<file path="config.mk">
export PLATFORM = asap7
export DESIGN_NAME = tour_solver_n
export DESIGN_NICKNAME = d
export VERILOG_FILES = /design/src/rtl/tour_pkg.sv /design/src/rtl/knight_move_chk.sv /design/src/rtl/tour_solver_n.sv
export SDC_FILE = /design/constraint.sdc
export NUM_CORES = 1
export LEC_CHECK = 0
export BUFFER_PORTS_ARGS = -buffer_cell BUFx2_ASAP7_75t_R
export CAP_MARGIN = 25
export CORE_UTILIZATION = 59
export CORNER = TC
export CTS_CLUSTER_DIAMETER = 20
export DETAILED_ROUTE_END_ITERATION = 10
export PLACE_DENSITY = 0.78
export SYNTH_ARGS = -nofsm -noshare
export SYNTH_HDL_FRONTEND = slang
export SYNTH_HIERARCHICAL = 1
export SYNTH_MINIMUM_KEEP_SIZE = 0
export SYNTH_SLANG_ARGS = --single-unit
</file>
<file path="constraint.sdc">
# times in ps, capacitances in fF
create_clock -name clk -period 1427 [get_ports clk]
set_clock_uncertainty 5 [all_clocks]
set_input_delay 214.05 -clock clk [delete_from_list [all_inputs] [get_ports clk]]
set_output_delay 214.05 -clock clk [all_outputs]
set_load 2 [all_outputs]
</file>
<file path="src/rtl/tour_pkg.sv">
// Shared state type, one-hot move codes and move-to-offset tables
// for the knight's-tour solver.
package tour_pkg;

   typedef enum logic [1:0] {
      ST_IDLE,
      ST_SEARCH,
      ST_DONE,
      ST_FAIL
   } tour_state_e;

   localparam logic [7:0] MV_0 = 8'h01;
   localparam logic [7:0] MV_1 = 8'h02;
   localparam logic [7:0] MV_2 = 8'h04;
   localparam logic [7:0] MV_3 = 8'h08;
   localparam logic [7:0] MV_4 = 8'h10;
   localparam logic [7:0] MV_5 = 8'h20;
   localparam logic [7:0] MV_6 = 8'h40;
   localparam logic [7:0] MV_7 = 8'h80;

   // Non-one-hot codes map to a zero offset.
   function automatic logic signed [3:0] off_x(input logic [7:0] mv);
      logic signed [3:0] d;
      case (mv)
         MV_0:    d = 4'sd1;
         MV_1:    d = -4'sd1;
         MV_2:    d = -4'sd2;
         MV_3:    d = -4'sd2;
         MV_4:    d = -4'sd1;
         MV_5:    d = 4'sd1;
         MV_6:    d = 4'sd2;
         MV_7:    d = 4'sd2;
         default: d = 4'sd0;
      endcase
      return d;
   endfunction

   function automatic logic signed [3:0] off_y(input logic [7:0] mv);
      logic signed [3:0] d;
      case (mv)
         MV_0:    d = 4'sd2;
         MV_1:    d = 4'sd2;
         MV_2:    d = 4'sd1;
         MV_3:    d = -4'sd1;
         MV_4:    d = -4'sd2;
         MV_5:    d = -4'sd2;
         MV_6:    d = -4'sd1;
         MV_7:    d = 4'sd1;
         default: d = 4'sd0;
      endcase
      return d;
   endfunction

endpackage

</file>
<file path="src/rtl/knight_move_chk.sv">
// Combinational legality mask: bit k is set when knight move k from (xx, yy)
// lands on the board and on an unvisited square.
module knight_move_chk
   import tour_pkg::*;
#(
   parameter int N = 5
) (
   input  logic [$clog2(N)-1:0] xx,
   input  logic [$clog2(N)-1:0] yy,
   input  logic [N*N-1:0]       visited,
   output logic [7:0]           legal_mask
);

   localparam int CW = $clog2(N);
   localparam int SW = CW + 2;
   localparam int MW = $clog2(N*N);

   for (genvar gi = 0; gi < 8; gi++) begin : g_mv
      logic signed [SW-1:0] tx;
      logic signed [SW-1:0] ty;
      logic                 on_board;
      logic [MW-1:0]        sq;

      // Two guard bits keep negative and past-the-edge targets distinct from real squares.
      assign tx = $signed({2'b00, xx}) + SW'(off_x(8'(1 << gi)));
      assign ty = $signed({2'b00, yy}) + SW'(off_y(8'(1 << gi)));

      assign on_board = !tx[SW-1] && (tx < SW'(N)) && !ty[SW-1] && (ty < SW'(N));
      assign sq       = on_board ? (MW'(ty[CW-1:0]) * MW'(N) + MW'(tx[CW-1:0])) : '0;

      assign legal_mask[gi] = on_board & ~visited[sq];
   end

endmodule

</file>
<file path="src/rtl/tour_solver_n.sv">
// Depth-first knight's-tour search on an N x N board with host read-back of
// the move list. Define TOUR_TIMEOUT_EN to bound the search to MAX_CYCLES.
module tour_solver_n
   import tour_pkg::*;
#(
   parameter int N          = 5,
   parameter int CW         = $clog2(N),
   parameter int MW         = $clog2(N*N),
   parameter int MAX_CYCLES = 2**24
) (
   input  logic          clk,
   input  logic          rst_n,
   input  logic [CW-1:0] x_start,
   input  logic [CW-1:0] y_start,
   input  logic          go,
   input  logic          abort,
   input  logic [MW-1:0] indx,
   output logic [7:0]    move,
   output logic          busy,
   output logic          done,
   output logic          fail
);

   localparam int SQ = N * N;
   localparam int AW = $clog2(SQ - 1);

   tour_state_e   state;
   logic [CW-1:0] xx, yy;
   logic [SQ-1:0] visited;
   logic [7:0]    last_move [SQ-1];
   logic [7:0]    move_try;
   logic [MW:0]   move_num;

   logic [7:0]    legal_mask;
   logic [7:0]    prev_move;
   logic [AW-1:0] cur_idx, prev_idx;
   logic [MW-1:0] cur_sq, step_sq, start_sq;
   logic [CW-1:0] step_x, step_y, back_x, back_y;
   logic          start_bad;
   logic          time_up;

   knight_move_chk #(.N(N)) u_chk (
      .xx         (xx),
      .yy         (yy),
      .visited    (visited),
      .legal_mask (legal_mask)
   );

   assign cur_idx   = AW'(move_num - (MW+1)'(1));
   assign prev_idx  = AW'(move_num - (MW+1)'(2));
   assign prev_move = last_move[prev_idx];

   assign cur_sq   = MW'(yy) * MW'(N) + MW'(xx);
   assign step_x   = xx + CW'(off_x(move_try));
   assign step_y   = yy + CW'(off_y(move_try));
   assign step_sq  = MW'(step_y) * MW'(N) + MW'(step_x);
   assign back_x   = xx - CW'(off_x(prev_move));
   assign back_y   = yy - CW'(off_y(prev_move));
   assign start_sq = MW'(y_start) * MW'(N) + MW'(x_start);

   assign start_bad = (int'(x_start) >= N) || (int'(y_start) >= N);

   assign busy = (state == ST_SEARCH);
   assign move = (int'(indx) < SQ - 1) ? last_move[indx[AW-1:0]] : 8'h00;

`ifdef TOUR_TIMEOUT_EN
   logic [31:0] cyc_cnt;

   // The MAX_CYCLES-th SEARCH cycle is the last one.
   assign time_up = (cyc_cnt == 32'(MAX_CYCLES - 1));

   always_ff @(posedge clk) begin
      if (!rst_n) begin
         cyc_cnt <= '0;
      end else if (state == ST_IDLE && go) begin
         cyc_cnt <= '0;
      end else if (state == ST_SEARCH) begin
         cyc_cnt <= cyc_cnt + 32'd1;
      end
   end
`else
   assign time_up = 1'b0;
`endif

   always_ff @(posedge clk) begin
      if (!rst_n) begin
         state    <= ST_IDLE;
         xx       <= '0;
         yy       <= '0;
         visited  <= '0;
         move_try <= MV_0;
         move_num <= (MW+1)'(1);
         done     <= 1'b0;
         fail     <= 1'b0;
         for (int i = 0; i < SQ - 1; i++) begin
            last_move[i] <= '0;
         end
      end else begin
         done <= (state == ST_DONE);
         fail <= (state == ST_FAIL);
         case (state)
            ST_IDLE: begin
               if (go) begin
                  if (start_bad) begin
                     state <= ST_FAIL;
                  end else begin
                     xx       <= x_start;
                     yy       <= y_start;
                     visited  <= {{(SQ-1){1'b0}}, 1'b1} << start_sq;
                     move_try <= MV_0;
                     move_num <= (MW+1)'(1);
                     state    <= ST_SEARCH;
                     for (int i = 0; i < SQ - 1; i++) begin
                        last_move[i] <= '0;
                     end
                  end
               end
            end
            ST_SEARCH: begin
               if (abort) begin
                  state <= ST_IDLE;
               end else if (time_up) begin
                  state <= ST_FAIL;
               end else if (move_num == (MW+1)'(SQ)) begin
                  state <= ST_DONE;
               end else if (move_try == '0) begin
                  if (move_num == (MW+1)'(1)) begin
                     state <= ST_FAIL;
                  end else begin
                     // Undo the move that led here and resume with the next candidate.
                     visited[cur_sq] <= 1'b0;
                     xx              <= back_x;
                     yy              <= back_y;
                     move_try        <= prev_move << 1;
                     move_num        <= move_num - (MW+1)'(1);
                  end
               end else if ((legal_mask & move_try) != '0) begin
                  last_move[cur_idx] <= move_try;
                  xx                 <= step_x;
                  yy                 <= step_y;
                  visited[step_sq]   <= 1'b1;
                  move_num           <= move_num + (MW+1)'(1);
                  move_try           <= MV_0;
               end else begin
                  move_try <= move_try << 1;
               end
            end
            ST_DONE, ST_FAIL: state <= ST_IDLE;
            default:          state <= ST_IDLE;
         endcase
      end
   end

endmodule

</file>
==> metrics <==
final hold slack=57.3 ps; crit start category=flop; RSZ-0062 raised after global routing=false; Fin. Hold Viols=0; Synth Register Bits=305; Critical Path, Cell by Cell=INVx1 > INVx1 > AND2x2 > FAx1 > BUFx3 > INVx1 > OA211x2 > OR4x1 > OA211x2 > OAI21x1 > OA211x2 > AO22x1 > OR4x1 > AND3x1 > AND3x1 > NAND2x1 > NAND2x1 > OA21x2; Top delay family on crit path=simple AND/OR/NAND/NOR gates; Setup Viol. Count Final=0; Worst Tran Pin Value=242 ps; commonest non-fill, non-tap cell in the layout=DFFHQNx1; Critical-path top delay cell=AND3x1; WP buf/inv=4; Max Slew Vio Count=0; Initial Utilization=59.7%; setup slack, reg-to-reg=263 ps; Slew HR=24.4%; Finished Core Util=59.1%; I/O Buffers=25; Clock Tree Root=BUFx8; most frequent cells in the layout=295 x DFFHQNx1, 283 x NAND2x1, 276 x OR3x1; Crit path largest cell delay=108 ps; Boundary Pins=26; Avg Inst Size Synth=0.119 sq um; Skew-Pair Late Insertion Delay=96 ps; crit path capture type=flop; post-CTS sizing=0; Antenna diodes=0; Final min period=1164 ps; DRC viols=0; Routed Antenna Nets=0; wire length per cell=3.21 um; crit path kind=reg2reg; Synth warnings=33; Final nets=2709; Worst Path Arrival=1234 ps; hpwl dp=6.02 mm; CTS buffer count=18; Total Neg Setup Slack=0 ps; core area=570 sq um; CTS tree=done; post-CTS setup buffer count=0; Vias/cell=9.71; peak supply drop=0.939 mV; syn_nets=2878; CP max FO=38; Initial DRT Pass Iterations=5; Yosys cell types=53; status=completed; Max Cap Violations=0; total track usage=15.7%; first-pass GRT wire length=13.6 mm; post-route cell area=337 sq um; DRT iter0 DRCs=912; vias in the first global route=24100; Area Growth Syn to Fin=-0.956%; Hold WC Path Type=reg2reg; Remaining Overflow, GRT=0; Die X-Extent=26.0 um; # rows=88; Die Y=26.0 um; period utilization=81.6%; pwr dens=1980 nW/um^2; Worst-path clk slew=18 ps; full die area=676 sq um; sequential fraction of the synthesis area=26.2%; Cells after Synth=2848; share of layout cells above drive strength 1=29.1%; Worst EP required=1497 ps; clock sink count=305; drt total wl=9.20 mm; vias=27800; final weighted congestion in routability-driven placement=0.615; placed cell areas=329 sq um; H-tree levels=1; CTS max path bufs=3; largest net degree at the start of global routing=84; Leak=330 nW; FMAX=859 MHz; hold buffers post-CTS=0; Mapped Area=340 sq um
## through the flow
stage               setup slack (ps)  instances  power, mW
global placement                 322       2835      0.478
global route                     248       2867      0.677
detailed placement               303       2835      0.481
finish                           263       2867      0.666
CTS                              300       2867      0.661
floorplan                        589       2848      0.462
## worst min-delay path, cell delays in order (launching register included)
cell	delay (ps)
DFFHQNx1	51
OR3x1	18
OAI21x1	7
## final timing paths
| path | start | end | depth (start not counted) |
|---|---|---|---|
| setup / recovery | xx[0]$_SDFFE_PN0P_ | last_move[27][5]$_DFFE_PP_ | 18 |
| hold reg to reg | last_move[13][6]$_SDFFCE_PN0P_ | last_move[13][6]$_SDFFCE_PN0P_ | 2 |
| hold / removal | last_move[13][6]$_SDFFCE_PN0P_ | last_move[13][6]$_SDFFCE_PN0P_ | 2 |
| setup reg to reg | xx[0]$_SDFFE_PN0P_ | last_move[27][5]$_DFFE_PP_ | 18 |
## routing by layer
layer / track usage [%] / up-vias / routed length [um]
M7: 0 / - / 3
M6: 0 / 4 / 2
M5: 3.75 / 8 / 343
M4: 2.98 / 256 / 1300
M3: 34.4 / 2628 / 4710
M2: 34.8 / 15100 / 2850
M1: - / 9833 / -
## sequential cells by signal (all words and copies together), names as in the netlist
name       cells
last_move    256
visited       25
move_try       8
move_num       6
xx             3
yy             3
state          2
done           1
fail           1
## cell type report
cell class,instances,area (sq um)
clock buffers,28,6.42
repair buffers,47,3.82
well taps,176,5.13
clock inverters,4,0.889
fillers,2915,233
multi-input cells,2111,223
inverters,196,8.62
flip-flops and latches,305,89.1
## Yosys cell counts (all sizes together)
cell type	number	area, sq um
DFFHQN	305	88.9
NAND2	284	24.9
OR3	277	24.2
OAI21	242	28.2
BUF	236	19.7
OA211	213	24.8
INV	196	8.60
AO21	195	17.1
OA21	194	19.8
AND3	126	11.1
AND2	125	11.2
NOR2	62	5.60
XNOR2	45	7.29
AO221	38	5.54
OR2	35	3.06
AND4	32	3.28
AO32	30	3.50
AOI21	25	2.92
OA22	20	2.92
OR4	20	2.04
XOR2	19	3.06
AOI211	18	3.15
FA	15	3.06
AO22	12	1.57
OA31	11	2.41
NAND3	9	1.44
AND5	8	0.933
NOR3	8	1.41
OAI22	8	1.17
AO222	7	1.22
AO211	5	1.17
AOI221	5	1.02
AOI22	5	0.729
OA222	4	0.700
AO33	3	0.437
MAJ	3	0.394
OA33	3	0.437
OR5	3	0.350
AO31	2	0.467
## power breakdown
| group | switching (mW) | total (mW) | internal [mW] |
|---|---|---|---|
| clock | 0.0949 | 0.189 | 0.0941 |
| combinational | 0.124 | 0.207 | 0.0829 |
| sequential | 0.00937 | 0.270 | 0.261 |
## kinds of logic after synthesis
family          share of synthesized area [%]
buf+inv                                  8.32
compound gates                           35.1
flops                                    26.2
xor+xnor                                 3.04
fa+ha+maj                                1.02
simple gates                             26.4
(Power assumes the default switching activity.)
